**src/rtl/micro_sequencer.sv**
```systemverilog
// Next-state logic for the microprogrammed control unit.
// Selects the next ROM address from incr / encoder / CR under a
// condition mux, and keeps a small LIFO of return addresses for
// microsubroutine call/return. STACK_DEPTH must be a power of two, 2..8.
module micro_sequencer #(
    parameter int         STACK_DEPTH = 4,
    parameter logic [7:0] FETCH_STATE = 8'd1
) (
    input  logic       clk,
    input  logic       reset,
    input  logic [2:0] n_sel,
    input  logic       inv,
    input  logic [2:0] cond_sel,
    input  logic [7:0] cr,
    input  logic [7:0] enc_state,
    input  logic       mfa,
    input  logic       cond_pass,
    input  logic       ir_l,
    input  logic       ir_s,
    input  logic       cnt_zero,
    input  logic       irq,
    output logic [7:0] state,
    output logic       stack_err
);

    localparam int IW  = $clog2(STACK_DEPTH);
    localparam int SPW = IW + 1;

    typedef enum logic [2:0] {
        N_INCR    = 3'b000,
        N_ENC     = 3'b001,
        N_CR      = 3'b010,
        N_CR_INC  = 3'b011,
        N_CR_ENC  = 3'b100,
        N_ENC_INC = 3'b101,
        N_CALL    = 3'b110,
        N_RET     = 3'b111
    } nsel_e;

    typedef enum logic [2:0] {
        C_MFA   = 3'b000,
        C_PASS  = 3'b001,
        C_IRL   = 3'b010,
        C_IRS   = 3'b011,
        C_CZERO = 3'b100,
        C_IRQ   = 3'b101,
        C_ZERO  = 3'b110,
        C_ONE   = 3'b111
    } csel_e;

    logic [7:0]     stk [STACK_DEPTH];
    logic [SPW-1:0] sp;
    logic [SPW-1:0] sp_m1;
    logic [IW-1:0]  wr_idx;
    logic [IW-1:0]  rd_idx;
    logic [7:0]     incr;
    logic [7:0]     top;
    logic [7:0]     next_state;
    logic           raw;
    logic           c;
    logic           full;
    logic           empty;
    logic           is_call;
    logic           is_ret;
    logic           push_ok;
    logic           pop_ok;
    logic           err_ev;

    assign incr    = state + 8'd1;
    assign full    = (sp == SPW'(STACK_DEPTH));
    assign empty   = (sp == '0);
    assign sp_m1   = sp - SPW'(1);
    assign wr_idx  = sp[IW-1:0];
    assign rd_idx  = sp_m1[IW-1:0];
    assign top     = stk[rd_idx];
    assign is_call = (n_sel == N_CALL);
    assign is_ret  = (n_sel == N_RET);
    // A push into a full stack is dropped; a pop from empty redirects to fetch.
    assign push_ok = is_call && !full;
    assign pop_ok  = is_ret && !empty;
    assign err_ev  = (is_call && full) || (is_ret && empty);
    assign c       = raw ^ inv;

    // Condition mux over the status inputs.
    always_comb begin
        raw = 1'b0;
        case (csel_e'(cond_sel))
            C_MFA:   raw = mfa;
            C_PASS:  raw = cond_pass;
            C_IRL:   raw = ir_l;
            C_IRS:   raw = ir_s;
            C_CZERO: raw = cnt_zero;
            C_IRQ:   raw = irq;
            C_ZERO:  raw = 1'b0;
            C_ONE:   raw = 1'b1;
            default: raw = 1'b0;
        endcase
    end

    // Next-address select.
    always_comb begin
        next_state = incr;
        case (nsel_e'(n_sel))
            N_INCR:    next_state = incr;
            N_ENC:     next_state = enc_state;
            N_CR:      next_state = cr;
            N_CR_INC:  next_state = c ? cr : incr;
            N_CR_ENC:  next_state = c ? cr : enc_state;
            N_ENC_INC: next_state = c ? enc_state : incr;
            N_CALL:    next_state = cr;
            N_RET:     next_state = empty ? FETCH_STATE : top;
            default:   next_state = incr;
        endcase
    end

    // State register, return stack and sticky error flag.
    always_ff @(posedge clk) begin
        if (reset) begin
            state     <= 8'd0;
            sp        <= '0;
            stack_err <= 1'b0;
            for (int i = 0; i < STACK_DEPTH; i++) stk[i] <= 8'd0;
        end else begin
            state <= next_state;
            if (push_ok) begin
                stk[wr_idx] <= incr;
                sp          <= sp + SPW'(1);
            end
            if (pop_ok) sp <= sp_m1;
            if (err_ev) stack_err <= 1'b1;
        end
    end

endmodule

```
**config.mk**
```make
export PLATFORM = ihp-sg13g2
export DESIGN_NAME = micro_sequencer
export DESIGN_NICKNAME = d
export VERILOG_FILES = /design/src/rtl/micro_sequencer.sv
export SDC_FILE = /design/constraint.sdc
export NUM_CORES = 1
export LEC_CHECK = 0
export BUFFER_PORTS_ARGS = -buffer_cell sg13g2_buf_4
export CAP_MARGIN = 5
export CORE_ASPECT_RATIO = 1.75
export CORE_UTILIZATION = 57
export CTS_CLUSTER_DIAMETER = 30
export DETAILED_ROUTE_END_ITERATION = 10
export PLACE_DENSITY_LB_ADDON = 0.3
export SKIP_LAST_GASP = 1
export SLEW_MARGIN = 20
export SYNTH_ARGS = -nofsm -noshare
export SYNTH_HDL_FRONTEND = slang
export SYNTH_SLANG_ARGS = --single-unit
```
**constraint.sdc**
```tcl
create_clock -name clk -period 1.6 [get_ports clk]
set_clock_uncertainty 0.1 [all_clocks]
set_input_delay 0.4 -clock clk [delete_from_list [all_inputs] [get_ports clk]]
set_output_delay 0.4 -clock clk [all_outputs]
set_load 0.005 [all_outputs]
```
# After elaboration in Yosys (flattened, before gate mapping)
# Memory sizes are Yosys's and may differ from the RTL's.
# Index checks and enable logic that the tools add are counted.
# W data, S select, Z words.
# classes
muxes	16
reduce_logical	13
bitwise	1
eq_ne	15
add_sub_neg	3
# ops
cell	count
$pmux W8 S7	1
$mux W8	5
$eq A3 B3 Y1 const B	9
$eq A3 B2 Y1 const B	4
$logic_not A3 Y1	3
$add A8 B1 Y8 const B	1
$pmux W1 S8	1
$reduce_or A8 Y1	1
$eq A3 B1 Y1 const B	2
$mux W1	6
$mux W3	2
$logic_and A1 B1 Y1	4
$add A3 B1 Y3 const B	1
$sub A3 B1 Y3 const B	1
$logic_not A1 Y1	2
$mux W2	1
$reduce_bool A2 Y1	1
$reduce_or A2 Y1	1
$logic_or A1 B1 Y1	1
$xor A1 B1 Y1	1
# totals
ramBits	32
memories	1
register_bits	12
in_bits	31
out_inout_bits	9
elab_cells	52
# mem_list
memory	words	width	read_ports	rd_clocked_by_memory_dff	write_ports	line_no	text
stk	4	8	1	0	4	51	logic [7:0] stk [STACK_DEPTH];

# Logic depth before layout (Yosys ltp)
# Gate-level depths: netlist (run 1).
# logic_depth
ltp_word	8
depth_mapped	9
depth_no_buf	6

# Least setup slack after synthesis (run 1)
# Ideal clock, no wire load.
# synth_timing
path_kind	input port to flip-flop
startpoint	in cond_sel[1]
endpoint	reg state[7]
n_path_buf	0
required_time_ps	1374
t_arrival_ps	1283
slack_ps	92
setup_ps	126
path_stages	6
cell_sequence	mux2_2 mux4_1 xnor2_1 o21ai_1 a221oi_1 a21oi_1
# synth_via
elab_chain_len	5
elab_cells_between_ends	14
cone_classes	eq/ne: 7; mux: 5; bitwise: 1; reduce/logical: 1
# synth_rtl
item	line_no	text
start: declaration	13	input logic [2:0] cond_sel,
$eq A3 B3 Y1, or another cell as far along	87	case (csel_e'(cond_sel))
$pmux W1 S8 (*)	87	
$xor A1 B1 Y1 (*)	82	assign c = raw ^ inv;
$mux W8 (on tied branches)	107, 108, 109	
$pmux W8 S7 (*)	103	case (nsel_e'(n_sel))
end signal: assignment	124	state <= next_state;
end: declaration	22	output logic [7:0] state,
# Mark *: on every way between the ends. The rest lies on a longest branch, timed or not.
# A chain may end at the register's enable or synchronous reset.

# Worst setup path after layout (run 1)
# layout_timing
startpoint	in cond_sel[1]
endpoint	reg state[6]
# The elaborated chain is that of the path after synthesis.

==> impl_metrics.py, run 1 <==
metrics = {
    "layout": {
        "final_area_sq_mm": 0.00609,
        "num-fill-cells": 403,
        "seq_area_sq_mm": 0.00216,
        "area_delta_synth_final_pct": 22.3,
        "drive_gt1_frac": 0.157,
        "post-route-util": 0.718,
        "multi_input_area_sq_mm": 0.00247,
        "num-nets-final": 436,
        "diodes": 0,
    },
    "critical_path": {
        "worst-setup-path-type": "in2reg",
        "cp_slowest_cell": "mux4_1",
        "worst_setup_path_start_kind": "input port",
        "slowest_delay_ns": 0.20,
        "critPathTopFamily": "compound AO/OA/AOI/OAI gates",
        "reg2reg_slack_ns": 0.22,
        "cp_max_fo": 5,
        "required_ns": 1.61,
        "crit_chain": "buf_4 -> mux2_2 -> mux4_1 -> xnor2_1 -> o21ai_1 -> a221oi_1 -> a21oi_1",
        "path_buf_inv": 1,
        "crit_arrival_ns": 1.50,
        "cp-end-kind": "flip-flop",
    },
    "global_route": {
        "grt_pass1_wl_um": 16200,
        "overflow": 0,
        "grt_usage": 0.0888,
        "first_global_vias": 2455,
        "grt_max_degree": 9,
        "antenna_found_initial": 0,
    },
    "clock_network": {
        "cts_tree": "built",
        "cts_resized": 0,
        "cts-root-buf": "buf_4",
        "cts_buffers": 9,
        "clk_pin_slew_ns": 0.05,
        "postCtsSetupRepairBufs": 0,
        "cts_hold_buf": 0,
        "clock_latency_ns": 0.23,
        "h-tree-depth": 3,
        "cts_sinks": 44,
        "clock_path_buffers": 2,
    },
    "synth": {
        "yosys-top-cells-area": "dfrbpq_1 43%, o21ai_1 7.7%, mux4_1 6.9%, nand3b_1 5.1%, a21oi_1 3.3%",
        "synth_ff_type": "dfrbpq_1",
        "synth_top_area_share": 0.433,
        "synth_top_cell_by_area": "dfrbpq_1",
        "syn_area_sq_mm": 0.00498,
        "ys_seq_elements": 44,
        "synth_common_cells": "44 x dfrbpq_1, 42 x o21ai_1, 20 x nand3b_1",
        "ys_seq_area_frac": 0.433,
        "synthCells": 289,
        "syn_area_per_cell_sq_um": 17.2,
        "ys_warn_count": 1,
        "ys_types": 38,
        "synthMostInstantiatedCell": "dfrbpq_1",
    },
    "placed_design": {
        "postPlaceCellArea_sq_mm": 0.00594,
        "place.gp.congestion": 0.541,
        "dp_hpwl_um": 8180,
        "io_buffers": 39,
    },
    "sta": {
        "fin_crit_sh": 0.932,
        "final_max_slew_viol_count": 0,
        "fanout_violations": 0,
        "rsz0062_at_grt": "false",
        "fmax_mhz": 670,
        "worstMarginPinSlew_ns": 0.364,
        "fin_crit_ns": 1.49,
        "slew_headroom": 0.855,
        "hold_violations": 0,
        "setup_viol": 0,
    },
    "floorplanning": {
        "die_h_um": 159,
        "tap_cells": 0,
        "start_util": 0.587,
        "placeableCoreArea_sq_mm": 0.00848,
        "die-area_sq_mm": 0.0168,
        "die_x_um": 106,
        "row_count": 32,
        "io_pins": 40,
    },
    "power_and_ir_drop": {
        "leakagePower_nw": 180,
        "switchingPower_mw": 0.421,
        "sw_frac_of_total": 0.182,
        "combPwrFrac": 0.136,
        "intPower_mw": 1.89,
        "vdd_drop_max_uv": 2890,
        "power.share.sequential": 0.665,
        "pwr-share-clk": 0.199,
        "p_per_area_mw_per_mm2": 380,
    },
    "route": {
        "routed-wl-metal4_um": 562,
        "drtAntennaViolNets": 0,
        "detail_route.wl_per_cell_um": 24.9,
        "drtPass1Iterations": 4,
        "wl_metal3_um": 3910,
        "routed_wl_um": 10100,
        "drt_iter0_drc": 183,
        "drt-metal2-wl_um": 5660,
        "via_count": 2528,
        "avgViaCountPerCell": 6.21,
        "route.detailed.drc": 0,
    },
    "run_status": {
        "status": "finished, final reports clean",
    },
    "flow_run": {
        "cap_violations": 0,
    },
    "hold_path": {
        "hp-class": "reg2reg",
    },
}
metrics by stage:
step | cells | worst slack (ns) | power [mW] | TNS [ns] | hold WS, ns
4_1_cts | 407 | 0.129 | 2.32 | 0 | 0.188
6_report | 407 | 0.108 | 2.31 | 0 | 0.186
3_5_place_dp | 394 | -0.114 | 1.87 | -0.689 | 0.174
5_1_grt | 407 | 0.0523 | 2.40 | 0 | 0.210
2_1_floorplan | 332 | 0.0918 | 1.75 | 0 | 0.160
3_3_place_gp | 394 | -0.0776 | 1.86 | -0.428 | 0.170
final timing paths:
check	start	to	cells after the start
hold / removal	stk[3][0]$_DFFE_PP_	stk[3][0]$_DFFE_PP_	2
hold reg to reg	stk[3][0]$_DFFE_PP_	stk[3][0]$_DFFE_PP_	2
setup reg to reg	state[2]$_SDFF_PP0_	stk[3][7]$_DFFE_PP_	5
setup / recovery	cond_sel[1]	state[6]$_SDFF_PP0_	7
per-layer routing:
layer	GRT usage	part of all wire	vias to the layer above
Metal2	0.246	0.56	1155
Metal5	0	0	-
Metal4	0.00250	0.055	0
Metal1	-	-	1279
Metal3	0.119	0.39	94
worst min-delay path, cell delays in order (launching register included):
cell      delay [ns]
dfrbpq_1        0.18
nand2_1         0.03
o21ai_1         0.04
power by group through the flow:
stage	Sequential [mW]	Combinational (mW)	Clock (mW)
CTS	1.54	0.310	0.469
finish	1.54	0.314	0.460
floorplan	1.55	0.193	0
global placement	1.56	0.304	0
global route	1.54	0.342	0.517
detailed placement	1.56	0.309	0
area by class of cell:
cell class / instances / share of cell area
inverter: 12 / 0.0110
tie: 44 / 0.0524
clock inverter: 4 / 0.00358
timing repair buffer: 83 / 0.151
multi-input combinational: 211 / 0.406
clock buffer: 9 / 0.0215
sequential: 44 / 0.354
state kept, by name, summed over array words and instances, names as in the netlist:
signal	cells
sp	3
stack_err	1
state	8
stk	32
layout by cell type (no fill, tap or decap):
cell type  synthesis  final
nor2b_2            1      1
inv_1             11     15
a21o_1             2      2
buf_2              6      3
a22oi_1            2      2
tiehi              1     44
inv_2              1      1
xor2_1             6      6
nor2_1            15     15
or4_1              2      2
or4_2              1      1
nor2b_1           13     13
or3_1              2      2
nand2b_1           5      5
nand3b_1          20     20
or2_2              1      1
a21oi_1           18     18
buf_1              5     37
nand2_1           16     16
mux4_1             9      9
and3_1             1      1
nand3_1            6      6
mux2_2             2      2
mux2_1             7      7
a21oi_2            1      1
xnor2_1            5      5
dfrbpq_1          44     44
buf_4              6     52
nor3_2             2      2
and4_1             3      3
nor4_1             3      3
a221oi_1           8      8
and2_1             5      5
o21ai_1           42     42
nand4_1            4      4
or2_1              1      1
nor3_1             8      8
cell families after synthesis:
logic type | after synthesis | share of synthesized area
AOI/OAI and AO/OA | 73 | 0.145
xor gates and xnor gates | 11 | 0.0321
buffers and inverters | 33 | 0.0682
DFF | 44 | 0.433
muxes | 18 | 0.102
other | 1 | 0.00146
and+or+nand+nor | 109 | 0.218
Power figures use the tool's default switching activity.
==> run 2, diff against run 1 <==
CORE_UTILIZATION = 55   (was 57)
==> run 2 against run 1 <==
  * Non-clock buffer count is 1 higher
  * Register-to-register slack better by 0.02 ns
  * Maximum frequency is 1.5% higher
  * Setup slack better by 0.022 ns
  * Clock power hardly changed
  * Core utilization is 1.2 points lower
  * Critical path depth stayed put
  * Via count is 0.63% lower
  * Sequential power hardly changed
  * Sequential share of layout area is 0.14 points lower
  * Die area is 2.6% higher
  * Combinational power hardly changed
==> impl_metrics.py, run 2 (synthesis gave the netlist of run 1 again) <==
metrics = {
    "run_status": {
        "status": "finished, final reports clean",
    },
    "route": {
        "avgViaCountPerCell": 6.16,
        "drt-metal2-wl_um": 5380,
        "drt_iter0_drc": 175,
        "wl_metal3_um": 3980,
        "detail_route.wl_per_cell_um": 24.6,
        "via_count": 2512,
        "drtPass1Iterations": 4,
        "drtAntennaViolNets": 0,
        "routed_wl_um": 10000,
        "routed-wl-metal4_um": 656,
        "route.detailed.drc": 0,
    },
    "sta": {
        "fanout_violations": 0,
        "worstMarginPinSlew_ns": 0.325,
        "fin_crit_ns": 1.47,
        "hold_violations": 0,
        "setup_viol": 0,
        "final_max_slew_viol_count": 0,
        "slew_headroom": 0.870,
        "fmax_mhz": 680,
        "rsz0062_at_grt": "false",
        "finalSetupTns_ns": 0,
        "fin_crit_sh": 0.919,
    },
    "global_route": {
        "grt_usage": 0.0865,
        "grt_pass1_wl_um": 16200,
        "grt_max_degree": 9,
        "first_global_vias": 2462,
        "antenna_found_initial": 0,
        "overflow": 0,
    },
    "floorplanning": {
        "placeableCoreArea_sq_mm": 0.00865,
        "start_util": 0.575,
        "row_count": 32,
        "die_h_um": 161,
        "io_pins": 40,
        "tap_cells": 0,
        "die-area_sq_mm": 0.0172,
        "die_x_um": 107,
    },
    "critical_path": {
        "crit_arrival_ns": 1.48,
        "startpoint": "cond_sel[1]",
        "worst_setup_path_start_kind": "input port",
        "cp-end-kind": "flip-flop",
        "worstRegToRegCells": 7,
        "path_depth": 7,
        "slowest_delay_ns": 0.32,
        "critPathTopFamily": "simple AND/OR/NAND/NOR gates",
        "worst-setup-path-type": "in2reg",
        "cp_slowest_cell": "or4_1",
        "path_buf_inv": 1,
        "cp_max_fo": 7,
        "crit_chain": "buf_4 -> mux2_2 -> or3_1 -> and4_1 -> or4_1 -> o21ai_1 -> a21oi_1",
        "r2r-start": "sp[1]$_SDFFE_PP0P_",
        "required_ns": 1.61,
    },
    "placed_design": {
        "place.gp.congestion": 0.530,
        "dp_hpwl_um": 8150,
        "io_buffers": 39,
        "postPlaceCellArea_sq_mm": 0.00596,
    },
    "layout": {
        "final_cell_mix": "51 x buf_4, 44 x dfrbpq_1, 44 x tiehi, 42 x o21ai_1, 34 x buf_1",
        "area_delta_synth_final_pct": 22.8,
        "diodes": 0,
        "drive_gt1_frac": 0.167,
        "final_common_cell": "buf_4",
        "reg_top3": "stk (32), state (8), sp (3)",
        "num-fill-cells": 417,
        "top_register": "stk",
        "largest_reg_flops": 32,
        "final_area_sq_mm": 0.00611,
        "num-nets-final": 437,
    },
    "power_and_ir_drop": {
        "sw_frac_of_total": 0.183,
        "p_per_area_mw_per_mm2": 379,
        "intPower_mw": 1.90,
        "leakagePower_nw": 192,
        "vdd_drop_max_uv": 5130,
        "power.share.sequential": 0.664,
        "combPwrFrac": 0.137,
        "pwr-share-clk": 0.199,
        "switchingPower_mw": 0.423,
    },
    "clock_network": {
        "cts_tree": "built",
        "clock_latency_ns": 0.23,
        "postCtsSetupRepairBufs": 0,
        "cts_resized": 0,
        "h-tree-depth": 3,
        "cts_buffers": 9,
        "cts_sinks": 44,
        "clock_path_buffers": 2,
        "cts_hold_buf": 0,
        "cts-root-buf": "buf_4",
        "clk_pin_slew_ns": 0.05,
    },
    "hold_path": {
        "min_path_cells": 2,
        "hp-class": "reg2reg",
        "min_from": "stk[3][0]$_DFFE_PP_",
    },
    "flow_run": {
        "cap_violations": 0,
    },
}
run 2: cell count changes in the layout (fill, tap and decap cells not counted):
cell   change
buf_2      +4
buf_4      -1
buf_1      -3
buf_8      +1
run 2: final timing paths:
check        slack (ns)             endpoint
max                0.13  state[7]$_SDFF_PP0_
min reg2reg        0.20  stk[3][0]$_DFFE_PP_
max reg2reg        0.24  state[2]$_SDFF_PP0_
min                0.20  stk[3][0]$_DFFE_PP_
run 2: power groups by stage:
stage | Clock (mW) | Combinational [mW] | Sequential, mW
final | 0.462 | 0.317 | 1.54
after global routing | 0.524 | 0.346 | 1.54
after CTS | 0.475 | 0.313 | 1.54
after detailed placement | 0 | 0.312 | 1.56
after global placement | 0 | 0.307 | 1.56
after floorplan | 0 | 0.193 | 1.55
run 2: layer usage:
metal   up-vias  part of all wire  track usage
Metal5        -            0.0028            0
Metal4        2             0.065      0.00348
Metal3      113              0.40        0.114
Metal2     1116              0.54        0.241
Metal1     1281                 -            -
run 2: cell type report:
class                   instances  area [sq um]  share of cell area
multi-input cells             211          2470               0.405
clock buffers                   9           131              0.0214
clock inverters                 4          21.8             0.00356
flip-flops and latches         44          2160               0.353
inverters                      12          67.1              0.0110
tie cells                      44           319              0.0522
repair buffers                 84           943               0.154
run 2: worst reg2reg max path, stage delays in order (launching register included):
cell      delay [ns]
dfrbpq_1        0.24
buf_2           0.20
nor3_1          0.09
nor3_2          0.27
nand2_1         0.11
o21ai_1         0.07
a221oi_1        0.07
a21oi_1         0.09
run 2: metrics by stage:
stage / hold WS (ns) / setup WS (ns) / utilization / power (mW) / cells
floorplan: 0.160 / 0.0918 / - / 1.75 / 332
finish: 0.195 / 0.130 / 0.707 / 2.32 / 408
CTS: 0.196 / 0.130 / 0.707 / 2.33 / 408
global placement: 0.173 / -0.0796 / 0.689 / 1.86 / 395
global route: 0.211 / 0.0732 / 0.707 / 2.41 / 408
detailed placement: 0.182 / -0.115 / 0.689 / 1.87 / 395
